File: config.mk
export PLATFORM = asap7
export DESIGN_NAME = lane_queue_sensor
export DESIGN_NICKNAME = d
export VERILOG_FILES = /design/src/rtl/lane_queue_sensor.sv
export SDC_FILE = /design/constraint.sdc
export NUM_CORES = 1
export LEC_CHECK = 0
export BUFFER_PORTS_ARGS = -buffer_cell BUFx2_ASAP7_75t_R
export CORE_ASPECT_RATIO = 1.4
export CORE_MARGIN = 1
export CORE_UTILIZATION = 30
export CORNER = WC
export CTS_BUF_LIST = BUFx4_ASAP7_75t_R BUFx8_ASAP7_75t_R
export CTS_CLUSTER_SIZE = 24
export DETAILED_ROUTE_END_ITERATION = 8
export PLACE_DENSITY_LB_ADDON = 0.12
export SYNTH_ARGS = -nofsm -noshare
export SYNTH_HDL_FRONTEND = slang
export SYNTH_SLANG_ARGS = --single-unit
File: constraint.sdc
# times in ps, capacitances in fF
create_clock -name clk -period 925 [get_ports clk]
set_input_delay 0 -clock clk [delete_from_list [all_inputs] [get_ports clk]]
set_output_delay 0 -clock clk [all_outputs]
set_load 10 [all_outputs]
File: src/rtl/lane_queue_sensor.sv
// Lane queue sensor: counts vehicles waiting at a signalised lane.
// The raw loop detector is synchronised and debounced; each accepted rising
// level is one arrival. While the light is GREEN one vehicle departs every
// DEPART_CYCLES cycles. The queue saturates at MAX_Q and records a dropped
// arrival in a sticky overflow flag.
module lane_queue_sensor #(
   parameter int DEBOUNCE      = 3,
   parameter int DEPART_CYCLES = 4,
   parameter int MAX_Q         = 15
) (
   input  logic       clk,
   input  logic       rst,
   input  logic       car_in,
   input  logic [1:0] light,
   output logic       sensor_1th,
   output logic       sensor_5th,
   output logic [3:0] queue_cnt,
   output logic       car_out,
   output logic       overflow
);

   typedef enum logic [1:0] {
      LIGHT_RED    = 2'b00,
      LIGHT_YELLOW = 2'b01,
      LIGHT_GREEN  = 2'b10,
      LIGHT_BAD    = 2'b11
   } light_e;

   localparam logic [3:0] DB_TC  = 4'(DEBOUNCE);
   localparam logic [3:0] DEP_TC = 4'(DEPART_CYCLES);
   localparam logic [3:0] Q_MAX  = 4'(MAX_Q);

   logic       s1_q, s2_q;
   logic       acc_q, acc_d;
   logic [3:0] db_cnt_q, db_cnt_d;
   logic [3:0] dep_cnt_q, dep_cnt_d;
   logic [3:0] queue_q, queue_d;
   logic       car_out_q, car_out_d;
   logic       ovf_q, ovf_d;
   logic       arrival;
   logic       depart;
   logic       green;

   assign green = (light == LIGHT_GREEN);

   // Two-flop synchroniser for the asynchronous detector level.
   always_ff @(posedge clk or posedge rst) begin
      if (rst) begin
         s1_q <= 1'b0;
         s2_q <= 1'b0;
      end else begin
         s1_q <= car_in;
         s2_q <= s1_q;
      end
   end

   // Debounce: accept a new level once it has held for DEBOUNCE cycles;
   // only the 0->1 acceptance counts as an arrival.
   always_comb begin
      acc_d    = acc_q;
      db_cnt_d = 4'd0;
      arrival  = 1'b0;
      if (s2_q != acc_q) begin
         if (db_cnt_q + 4'd1 == DB_TC) begin
            acc_d   = ~acc_q;
            arrival = ~acc_q;
         end else begin
            db_cnt_d = db_cnt_q + 4'd1;
         end
      end
   end

   // Depart timer: runs only on GREEN with vehicles waiting, so the queue
   // can never be decremented below zero.
   always_comb begin
      dep_cnt_d = 4'd0;
      depart    = 1'b0;
      if (green && (queue_q != 4'd0)) begin
         if (dep_cnt_q + 4'd1 == DEP_TC) begin
            depart = 1'b1;
         end else begin
            dep_cnt_d = dep_cnt_q + 4'd1;
         end
      end
   end

   // Queue update: simultaneous arrival and departure cancel out; an arrival
   // into a full queue is dropped and flagged.
   always_comb begin
      queue_d   = queue_q;
      ovf_d     = ovf_q;
      car_out_d = depart;
      case ({arrival, depart})
         2'b10: begin
            if (queue_q == Q_MAX) begin
               ovf_d = 1'b1;
            end else begin
               queue_d = queue_q + 4'd1;
            end
         end
         2'b01:   queue_d = queue_q - 4'd1;
         default: queue_d = queue_q;
      endcase
   end

   // State registers for debounce, timer, queue and flags.
   always_ff @(posedge clk or posedge rst) begin
      if (rst) begin
         acc_q     <= 1'b0;
         db_cnt_q  <= 4'd0;
         dep_cnt_q <= 4'd0;
         queue_q   <= 4'd0;
         car_out_q <= 1'b0;
         ovf_q     <= 1'b0;
      end else begin
         acc_q     <= acc_d;
         db_cnt_q  <= db_cnt_d;
         dep_cnt_q <= dep_cnt_d;
         queue_q   <= queue_d;
         car_out_q <= car_out_d;
         ovf_q     <= ovf_d;
      end
   end

   assign queue_cnt  = queue_q;
   assign sensor_1th = (queue_q != 4'd0);
   assign sensor_5th = (queue_q >= 4'd5);
   assign car_out    = car_out_q;
   assign overflow   = ovf_q;

endmodule

-- After elaboration in Yosys (flattened, before gate mapping)
Cells that the tools add are included.
- output and inout bits: 8
- logic and storage cells: 38
- bits of input ports: 5
- bits in registers: 17
- add/sub/neg operators: 4
- order comparisons: 1
- bitwise gates (word level): 1
- reduce and logical (&&, ||, !) cells: 6
- multiplexer cells: 10
- eq/ne operators: 8
- operators with widths (cell ; count):
    4-bit two-way mux ; 5
    4-bit by 1-bit adder with 4-bit output (second input constant) ; 3
    4-bit one-hot mux with 2 select lines ; 1
    2-bit AND reduction ; 3
    2-bit equality test (second input constant) ; 2
    4-bit by 2-bit equality test with 1-bit output (second input constant) ; 1
    4-bit by 3-bit equality test with 1-bit output (second input constant) ; 1
    4-bit equality test (second input constant) ; 1
    4-bit by 3-bit >= comparator with 1-bit output (second input constant) ; 1
    1-bit two-way mux ; 4
    4-bit nonzero test ; 1
    4-bit by 1-bit subtractor with 4-bit output (second input constant) ; 1
    2-bit by 1-bit equality test with 1-bit output (second input constant) ; 1
    2-bit != test (second input constant) ; 1
    2-bit nonzero test ; 1
    1-bit logical AND ; 1
    1-bit != test ; 1
    1-bit NOT ; 1

-- Longest topological paths before layout
Gate-level depths: netlist of run 1.
- word-level depth: 7
- gate-level depth with buffers: 7
- depth with buffers taken out: 5

-- Worst setup path after synthesis of run 1
No wires, ideal clock.
- kind: register to register
- start point: register queue_q[2] (netlist: queue_cnt[2])
- end point: register queue_q[1] (netlist: queue_cnt[1])
- data required time: 884.4 ps
- clock period less this slack: 418.8 ps
- arrival: 378.2 ps
- cell stages (with the launch flop): 7
- setup time: 40.6 ps
- path buffers: 1
- path slack: 506.2 ps
- path through: DFFASRHQNx1 AND4x1 OR5x1 BUFx6f OR3x1 OA211x2 AOI21x1
- longest elaborated chain between the ends: 6
- elaborated cells on any way between the ends: 10
- classes of those cells: eq/ne (4); mux (2); reduce/logical (4)
- RTL lines (item ; line ; text):
    start: declaration ; 37 ; logic [3:0] queue_q, queue_d;
    start signal: assignment ; 119 ; queue_q <= queue_d;
    4-bit nonzero test ; 78 ; if (green && (queue_q != 4'd0)) begin
    1-bit logical AND ; 78 ;
    1-bit two-way mux ; 78 ;
    2-bit equality test or 2-bit by 1-bit equality test with 1-bit output (tied branches) ; 93 ; case ({arrival, depart})
    2-bit != test (no source line) or 2-bit nonzero test (tied branches) ; - ;
    2-bit AND reduction (no source line) ; - ;
Parallel ways exist; a longest one is shown, timed or not.
A chain may end at the register's enable or synchronous reset.

-- Worst setup path in the final report of run 1
- start point: register queue_q[0] (netlist: queue_cnt[0])
- end point: register queue_q[2] (netlist: queue_cnt[2])
Same word-level chain as after synthesis.

==> results by group, run 1 <==
Global route
  • M4 Resource Use GR: 0.0116
  • Grt total ovfl: 0
  • Gr usage total: 0.0364
  • Most Crowded Layer GR: M3
  • First-pass GRT wire length: 353 microns
  • Vias in the first global route: 848
  • Largest net degree at the start of global routing: 18
  • M2 Track Usage GR: 0.0713
  • M3 Track Usage GR: 0.0774

Power and ir drop
  • PwrDens: 3410 nW/um^2
  • Clk pwr share: 0.197
  • Cell-internal power: 34.0 uW
  • Comb pwr share: 0.392
  • Sw frac: 0.402
  • Max VDD drop: 1.19 mV
  • Psw: 22.9 uW
  • Power share of the sequential group: 0.411
  • Leak Pwr: 0.158 uW

Timing
  • Relative slew margins: 0.303
  • Final Slew Violations: 0
  • Setup violators final: 0
  • Period utilization: 0.472
  • RSZ-0062 raised after global routing: no
  • Fmax achieved: 2290 MHz
  • Final Worst Setup Slack: 489 ps
  • Setup TNS Final: 0 ps
  • Fin Clk Skew: 3.39 ps
  • Min Clock Period, post-route: 436 ps
  • Final hold violation count: 0
  • Worst Max-Slew Pin Slew: 223 ps

Routing
  • Vias per cell: 4.75
  • Wirelength per Cell: 1.13 microns
  • Via count: 865
  • # DRC: 0
  • Routed Antenna Nets: 0
  • M3 WL post-DR: 109 microns
  • Final WL: 205 microns
  • DR iter-0 viols: 10
  • DRT M2 WL: 76 microns
  • WL M4: 13 microns
  • First drt pass iteration count: 2

Critical path
  • Crit path DAT: 484 ps
  • Beginning of the critical path: queue_cnt[0]$_DFFE_PP0P_
  • CP max stage delay: 129 ps
  • Slowest cell on crit path: DFFASRHQNx1
  • CP Max Fanout: 8
  • Reg2Reg Depth: 5
  • Crit end category: flop
  • Setup crit start kind: flop
  • Data required, critical path: 973 ps
  • Crit Path Category: flop to flop
  • Worst R2R End: queue_cnt[2]$_DFFE_PP0P_
  • Reg-to-reg startpoint: queue_cnt[0]$_DFFE_PP0P_
  • Flop2flop setup slack: 489 ps
  • Sequence of cells on the critical path: AND4x1 -> OR5x1 -> NOR2x1 -> AO32x1 -> XNOR2x2

Clocking
  • Clk sinks: 17
  • Post-CTS Setup Bufs: 0
  • CTS tree: built
  • Skew-Pair Late Insertion Delay: 72 ps
  • Hold buffer count at CTS: 7
  • Clk slew on worst S/H paths: 30 ps
  • CTS max path bufs: 2
  • Cts repair resizes: 0
  • Number of H-tree levels: 1
  • Clock root cell: BUFx4
  • CTS Buf Count: 3

Placed design
  • Pre-CTS WS: 489 ps
  • I/O Buffers: 12
  • Post-DP HPWL: 149 microns
  • DP Area: 15.8 sq um
  • Post-Place Cells: 171
  • RePlAce Congestion: 0.493

Cells and area
  • Diodes inserted: 0
  • Nets: 132
  • Commonest non-fill, non-tap cell in the layout: BUFx2
  • Share of layout cells above drive strength 1: 0.373
  • Fin cells: 182
  • Most frequent cells in the layout: BUFx2, DFFASRHQNx1, TIEHIx1
  • Layout area overhead: 29.0%
  • Fin area: 16.8 sq um
  • Final Core Density: 0.402

Die
  • Initial Utilization: 0.312
  • Die area: 74.0 sq um
  • Chip height: 9.79 microns
  • I/O pin cnt: 13
  • Chip Width: 7.56 microns
  • CORE AREA: 41.6 sq um
  • # rows: 28

Hold path
  • Hold wc startpoint: car_in
  • Hold Path Sink: s1_q$_DFF_PP0_
  • WHS Path Cells: 4
  • Hold/Removal Path Class: input port to flop

Synthesis
  • Sequential element share of the synthesized area: 0.496
  • Library cells used by synthesis: 25
  • Syn Inst Count: 90
  • Ys Warns: 1
  • Mapped Area: 13.0 sq um
  • Avg Inst Size Synth: 0.144 sq um
  • Seq cells post-synth: 17

Job
  • Max cap viols: 0

Outcome
  • Status: completed
## synthesized netlist by cell type, drive strengths merged
| cell type | n | area share |
|---|---|---|
| NOR2 | 2 | 0.013 |
| XOR2 | 4 | 0.049 |
| OR5 | 1 | 0.0090 |
| OR3 | 5 | 0.034 |
| INV | 17 | 0.058 |
| DFFASRHQN | 17 | 0.50 |
| AND3 | 4 | 0.027 |
| AND2 | 8 | 0.054 |
| TIEHI | 1 | 0.0034 |
| OAI21 | 3 | 0.027 |
| XNOR2 | 2 | 0.025 |
| AOI21 | 1 | 0.0090 |
| NAND2 | 5 | 0.034 |
| OA211 | 2 | 0.018 |
| AO21 | 4 | 0.027 |
| AND4 | 3 | 0.025 |
| AO32 | 1 | 0.0090 |
| AND5 | 1 | 0.0090 |
| OA21 | 3 | 0.024 |
| BUF | 3 | 0.028 |
| OR4 | 1 | 0.0090 |
| OR2 | 2 | 0.013 |
## kinds of logic (layout without fill, tap and decap cells)
logic type | Yosys count | in the layout | synth area share
AO/OA/AOI/OAI | 14 | 14 | 0.113
buffers and inverters | 20 | 40 | 0.0864
XOR/XNOR | 6 | 6 | 0.0741
flip-flops | 17 | 17 | 0.496
other | 1 | 17 | 0.00337
AND/OR/NAND/NOR | 32 | 32 | 0.227
## per-layer routing
| metal | vias up | share of wire |
|---|---|---|
| M3 | 35 | 0.53 |
| M1 | 344 | - |
| M6 | 0 | 0 |
| M2 | 476 | 0.37 |
| M7 | - | 0 |
| M4 | 10 | 0.063 |
| M5 | 0 | 0.029 |
## worst max-delay path: cells and delay by family, from the launching register on
kind                      cells  cell delay, ps
and+or+nand+nor               3             181
DFF                           1             129
AOI/OAI and AO/OA             1              57
xor gates and xnor gates      1              44
## power by group through the flow
stage | registers, uW | logic, uW | clock network, uW
after floorplan | 22.2 | 21.9 | 0
after global placement | 23.8 | 22.0 | 0
after detailed placement | 23.9 | 22.0 | 0
after CTS | 23.5 | 22.5 | 11.7
after global routing | 23.9 | 23.4 | 12.1
final | 23.5 | 22.4 | 11.3
## sequential cells by signal, summed over array words and instances, names as in the netlist
signal     flops
queue_cnt      4
car_out        1
s2_q           1
s1_q           1
acc_q          1
db_cnt_q       4
dep_cnt_q      4
overflow       1
## how the worst max path moves through the flow
| stage | slack (ps) | to | cells after the start |
|---|---|---|---|
| floorplan | 506 | queue_cnt[1]$_DFFE_PP0P_ | 6 |
| global placement | 496 | queue_cnt[1]$_DFFE_PP0P_ | 5 |
| detailed placement | 489 | queue_cnt[1]$_DFFE_PP0P_ | 5 |
| CTS | 490 | queue_cnt[2]$_DFFE_PP0P_ | 5 |
| global route | 473 | queue_cnt[2]$_DFFE_PP0P_ | 5 |
| finish | 489 | queue_cnt[2]$_DFFE_PP0P_ | 5 |
## through the flow
stage                     hold slack (ps)  total power [uW]
final                                4.94              57.1
after global routing                 3.38              59.4
after CTS                            3.20              57.6
after detailed placement             7.11              45.9
after global placement               6.73              45.8
after floorplan                     -18.9              44.1
## area by class of cell
type,instances,area (sq um)
multi-input cells,52,5.38
repair buffers,19,1.39
clock buffers,4,0.408
well taps,56,1.63
inverters,17,0.758
tie cells,17,0.744
fillers,222,24.9
flip-flops and latches,17,6.44
Power figures use the tool's default switching activity.
==> run 2, diff against run 1 <==
==> constraint.sdc (replaced) <==
# times in ps, capacitances in fF
create_clock -name clk -period 430 [get_ports clk]
set_input_delay 0 -clock clk [delete_from_list [all_inputs] [get_ports clk]]
set_output_delay 0 -clock clk [all_outputs]
set_load 10 [all_outputs]
==> results by group, run 2 (synthesized netlist as in run 1, its figures left out) <==
Global route
  • M3 Track Usage GR: 0.0848 (+0.00733)
  • Grt total ovfl: 0 (unchanged)
  • M2 Track Usage GR: 0.0763 (+0.00494)
  • Most Crowded Layer GR: M3
  • Vias in the first global route: 868 (+2.4%)
  • First-pass GRT wire length: 373 microns (+5.7%)
  • M4 Resource Use GR: 0.0122 (+0.000553)
  • Gr usage total: 0.0389 (+0.00257)
  • Largest net degree at the start of global routing: 18 (unchanged)

Cells and area
  • Fin cells: 192 (+5.5%)
  • Multi-input logic area: 5.38 sq um (unchanged)
  • Nets: 142 (+7.6%)
  • Fin area: 17.4 sq um (+4.1%)
  • Share of layout cells above drive strength 1: 0.419 (+0.0461)
  • Filler Cells Inserted: 234 (+5.4%)
  • Register area: 6.44 sq um (unchanged)
  • Commonest non-fill, non-tap cell in the layout: BUFx2
  • Most frequent cells in the layout: BUFx2, DFFASRHQNx1, TIEHIx1
  • Layout area overhead: 34.2%
  • Diodes inserted: 0 (unchanged)

Clocking
  • Number of H-tree levels: 1 (unchanged)
  • Clk sinks: 17 (unchanged)
  • CTS Buf Count: 3 (unchanged)
  • Clk slew on worst S/H paths: 31 ps (about the same)
  • CTS tree: built
  • Cts repair resizes: 0 (unchanged)
  • Clock root cell: BUFx4
  • Post-CTS Setup Bufs: 0 (unchanged)
  • Skew-Pair Late Insertion Delay: 72 ps (about the same)
  • CTS max path bufs: 2 (unchanged)

Critical path
  • CP Max Fanout: 4 (-4)
  • Beginning of the critical path: dep_cnt_q[1]$_DFF_PP0_
  • CP max stage delay: 105 ps (-24 ps)
  • Reg2Reg Depth: 6 (+1)
  • Crit path DAT: 450 ps (-34 ps)
  • Crit end category: flop
  • Data required, critical path: 478 ps (-495 ps)
  • Slowest cell on crit path: DFFASRHQNx1
  • Crit Path Category: flop to flop
  • Setup crit start kind: flop
  • Reg-to-reg startpoint: dep_cnt_q[1]$_DFF_PP0_
  • Sequence of cells on the critical path: OR2x2 -> OR5x1 -> BUFx2 -> AND4x2 -> AO21x1 -> AOI21x1

Routing
  • Routed Antenna Nets: 0 (unchanged)
  • # DRC: 0 (unchanged)
  • DR iter-0 viols: 15 (+5)
  • Vias per cell: 4.78 (+0.60%)
  • First drt pass iteration count: 2 (unchanged)
  • Via count: 918 (+6.1%)
  • Final WL: 222 microns (+8.3%)
  • Wirelength per Cell: 1.16 microns (+2.7%)

Hold path
  • WHS Path Cells: 4 (unchanged)
  • Hold/Removal Path Class: input port to flop
  • Hold wc startpoint: car_in

Job
  • Max cap viols: 0 (unchanged)

Timing
  • Final Slew Violations: 0 (unchanged)
  • Worst hold slack: 3.34 ps (-1.60 ps)
  • Setup violators final: 0 (unchanged)
  • Worst Max-Slew Pin Slew: 223 ps (-0.354 ps)
  • RSZ-0062 raised after global routing: no
  • Relative slew margins: 0.304 (+0.00111)
  • Final hold violation count: 0 (unchanged)
  • Setup TNS Final: 0 ps (unchanged)
  • Fin Clk Skew: 3.56 ps (+0.166 ps)
  • Fmax achieved: 2490 MHz (+8.5%)
  • Period utilization: 0.936 (+0.464)
  • Min Clock Period, post-route: 402 ps (-34.1 ps)

Power and ir drop
  • Max VDD drop: 2.68 mV (+130%)
  • PwrDens: 7230 nW/um^2 (+110%)
  • Overall Power: 126 uW (+120%)
  • Leak Pwr: 0.172 uW (+9.0%)

Die
  • CORE AREA: 41.6 sq um (unchanged)
  • Die area: 74.0 sq um (unchanged)
  • I/O pin cnt: 13 (unchanged)
  • Chip height: 9.79 microns (unchanged)
  • Chip Width: 7.56 microns (unchanged)
  • Initial Utilization: 0.312 (unchanged)
  • # rows: 28 (unchanged)

Placed design
  • DP Area: 16.6 sq um (+5.1%)
  • Post-Place Cells: 182 (+6.4%)
  • RePlAce Congestion: 0.491 (-0.30%)
  • I/O Buffers: 12 (unchanged)
  • Post-DP HPWL: 177 microns (+18%)

Outcome
  • Status: completed
-- run 2: per-layer routing --
| metal | wire, microns | share of wire | vias up |
|---|---|---|---|
| M1 | - | - | 364 |
| M2 | 83 | 0.37 | 511 |
| M3 | 121 | 0.55 | 29 |
| M4 | 10 | 0.045 | 14 |
| M5 | 7 | 0.032 | 0 |
| M6 | 0 | 0 | 0 |
| M7 | 0 | 0 | - |
-- run 2: metrics by stage --
step	worst slack (ps)	utilization
floorplan	11.2	-
global placement	38.4	0.400
detailed placement	28.7	0.400
CTS	28.2	0.419
global route	18.2	0.419
finish	27.7	0.419
-- run 2: area by class of cell --
class | count | area share
multi-input cells | 52 | 0.309
flip-flops and latches | 17 | 0.370
inverters | 17 | 0.0435
repair buffers | 29 | 0.121
tie cells | 17 | 0.0426
clock inverters | 1 | 0.00334
clock buffers | 3 | 0.0176
well taps | 56 | 0.0936
-- run 2: final timing paths --
path / to / slack, ps
max in group asynchronous: dep_cnt_q[0]$_DFF_PP0_ / 379
min in group asynchronous: car_out$_DFF_PP0_ / 8
worst max-delay path: queue_cnt[1]$_DFFE_PP0P_ / 28
worst min-delay path: s1_q$_DFF_PP0_ / 3
worst max register to register: queue_cnt[1]$_DFFE_PP0P_ / 28
worst min register to register: s2_q$_DFF_PP0_ / 69
-- run 2: what timing repair did --
| item | CTS | global route |
|---|---|---|
| endpoints found under the hold margin | 22 | 0 |
| setup endpoints to repair | 0 | 0 |
| hold buffers | 6 | 0 |
-- run 2: critical path, delay by kind of cell, from the launching register on --
family / cells / cell delay, ps
compound gates: 2 / 53
simple gates: 3 / 170
flops: 1 / 105
buf+inv: 1 / 48
-- run 2: power by group --
| part | internal [uW] | switching [uW] | total [uW] |
|---|---|---|---|
| combinational | 25.4 | 35.5 | 61.0 |
| sequential | 38.9 | 4.19 | 43.1 |
| clock | 10.3 | 11.7 | 22.0 |
==> run 3, diff against run 2 <==
--- a/config.mk
+++ b/config.mk
@@ -13,6 +13,7 @@
 export CTS_BUF_LIST = BUFx4_ASAP7_75t_R BUFx8_ASAP7_75t_R
 export CTS_CLUSTER_SIZE = 24
 export DETAILED_ROUTE_END_ITERATION = 8
+export MAX_ROUTING_LAYER = M5
 export PLACE_DENSITY_LB_ADDON = 0.12
 export SYNTH_ARGS = -nofsm -noshare
 export SYNTH_HDL_FRONTEND = slang
==> results by group, run 3 (synthesized netlist as in run 1, its figures left out) <==
Outcome
  • Status: completed

Critical path
  • Reg-to-reg startpoint: dep_cnt_q[1]$_DFF_PP0_
  • Beginning of the critical path: dep_cnt_q[1]$_DFF_PP0_
  • CP Max Fanout: 4 (unchanged)
  • Crit end category: flop
  • Crit Path Category: flop to flop
  • Data required, critical path: 478 ps (about the same)
  • Crit path DAT: 447 ps (-3 ps)
  • Setup crit start kind: flop

Power and ir drop
  • Sw frac: 0.408 (+0.000716)
  • Clk pwr share: 0.173 (about the same)
  • Psw: 51.5 uW (+0.30%)
  • Leak Pwr: 0.172 uW (unchanged)
  • Power share of the sequential group: 0.342 (about the same)
  • Cell-internal power: 74.6 uW (about the same)
  • Comb pwr share: 0.485 (about the same)
  • Max VDD drop: 1.94 mV (-27%)
  • PwrDens: 7240 nW/um^2 (+0.12%)

Timing
  • Relative slew margins: 0.315 (+0.0107)
  • Final hold violation count: 0 (unchanged)
  • Period utilization: 0.929 (-0.00693)
  • Fin Clk Skew: 3.43 ps (-0.131 ps)
  • Worst Max-Slew Pin Slew: 219 ps (-3.44 ps)
  • Setup TNS Final: 0 ps (unchanged)
  • RSZ-0062 raised after global routing: no
  • Setup violators final: 0 (unchanged)
  • Min Clock Period, post-route: 399 ps (-2.98 ps)
  • Fmax achieved: 2500 MHz (+0.75%)
  • Final Slew Violations: 0 (unchanged)

Global route
  • First-pass GRT wire length: 379 microns (+1.6%)
  • Vias in the first global route: 886 (+2.1%)
  • Gr usage total: 0.0515 (+0.0126)
  • Grt total ovfl: 0 (unchanged)
  • Largest net degree at the start of global routing: 18 (unchanged)

Die
  • Chip Width: 7.56 microns (unchanged)
  • Die area: 74.0 sq um (unchanged)
  • Chip height: 9.79 microns (unchanged)
  • I/O pin cnt: 13 (unchanged)
  • CORE AREA: 41.6 sq um (unchanged)
  • Initial Utilization: 0.312 (unchanged)
  • # rows: 28 (unchanged)

Cells and area
  • Fin area: 17.4 sq um (unchanged)
  • Layout area overhead: 34.2% (unchanged)
  • Multi-input logic area: 5.38 sq um (unchanged)
  • Most frequent cells in the layout: BUFx2, DFFASRHQNx1, TIEHIx1
  • Register area: 6.44 sq um (unchanged)
  • Diodes inserted: 0 (unchanged)
  • Commonest non-fill, non-tap cell in the layout: BUFx2
  • Share of layout cells above drive strength 1: 0.419 (unchanged)
  • Nets: 142 (unchanged)
  • Filler Cells Inserted: 225 (-3.8%)

Hold path
  • Hold wc startpoint: car_in
  • Hold/Removal Path Class: input port to flop

Routing
  • First drt pass iteration count: 2 (unchanged)
  • Via count: 908 (-1.1%)
  • Final WL: 220 microns (-0.90%)
  • DR iter-0 viols: 16 (+1)
  • Vias per cell: 4.73 (-1.1%)
  • Routed Antenna Nets: 0 (unchanged)
  • Wirelength per Cell: 1.15 microns (-0.90%)
  • # DRC: 0 (unchanged)

Clocking
  • Skew-Pair Late Insertion Delay: 72 ps (about the same)
  • Number of H-tree levels: 1 (unchanged)
  • Clock root cell: BUFx4
  • CTS max path bufs: 2 (unchanged)
  • Clk sinks: 17 (unchanged)
  • Clk slew on worst S/H paths: 31 ps (about the same)
  • CTS Buf Count: 3 (unchanged)
  • Cts repair resizes: 0 (unchanged)
  • CTS tree: built

Placed design
  • I/O Buffers: 12 (unchanged)
  • RePlAce Congestion: 0.523 (+6.4%)
  • DP Area: 16.6 sq um (unchanged)
  • Post-DP HPWL: 175 microns (-0.79%)

Job
  • Max cap viols: 0 (unchanged)
[run 3: worst max-delay path, cell delays in order (launching register included)]
cell and delay, ps:
DFFASRHQNx1 105, OR2x2 49, OR5x1 90, BUFx2 47, AND4x2 30, AO21x1 35, AOI21x1 18
[run 3: per-stage QoR]
step,cells,total power (uW),hold slack [ps],util,setup WS [ps]
finish,192,126,3.34,0.419,30.6
global route,192,131,1.01,0.419,18.0
CTS,192,127,1.08,0.419,29.8
floorplan,106,94.7,-18.9,-,11.2
detailed placement,182,104,6.90,0.400,28.6
global placement,182,104,7.11,0.400,38.4
[run 3: power groups by stage]
stage	clock (uW)	combinational [uW]	sequential, uW
after floorplan	0	46.9	47.7
after global placement	0	60.0	43.9
after detailed placement	0	60.3	44.1
after CTS	22.6	61.2	43.3
after global routing	23.9	63.7	43.8
final	21.9	61.3	43.2
[run 3: path summary, 6_finish.rpt]
kind	cells past startpoint	slack, ps	end
max	6	31	queue_cnt[1]$_DFFE_PP0P_
max reg2reg	6	31	queue_cnt[1]$_DFFE_PP0P_
min reg2reg	1	69	s2_q$_DFF_PP0_
max in group asynchronous	3	381	dep_cnt_q[0]$_DFF_PP0_
min in group asynchronous	3	7	db_cnt_q[2]$_DFF_PP0_
min	4	3	s1_q$_DFF_PP0_
[run 3: cell type report]
type                    instances  share of cell area
inverters                      17              0.0435
tie cells                      17              0.0426
clock buffers                   3              0.0176
flip-flops and latches         17               0.370
multi-input cells              52               0.309
clock inverters                 1             0.00334
repair buffers                 29               0.121
well taps                      56              0.0936
[run 3: timing repair]
action                                  in CTS  in global routing
endpoints found under the hold margin       22                  0
hold buffers                                 6                  0
endpoints found under the setup margin       0                  0
setup buffers                                0                  0
[run 3: layer usage]
| metal | GRT usage | wire length [microns] |
|---|---|---|
| M4 | 0.0127 | 11 |
| M6 | - | 0 |
| M5 | 0.0186 | 7 |
| M2 | 0.0811 | 84 |
| M7 | - | 0 |
| M3 | 0.0811 | 117 |
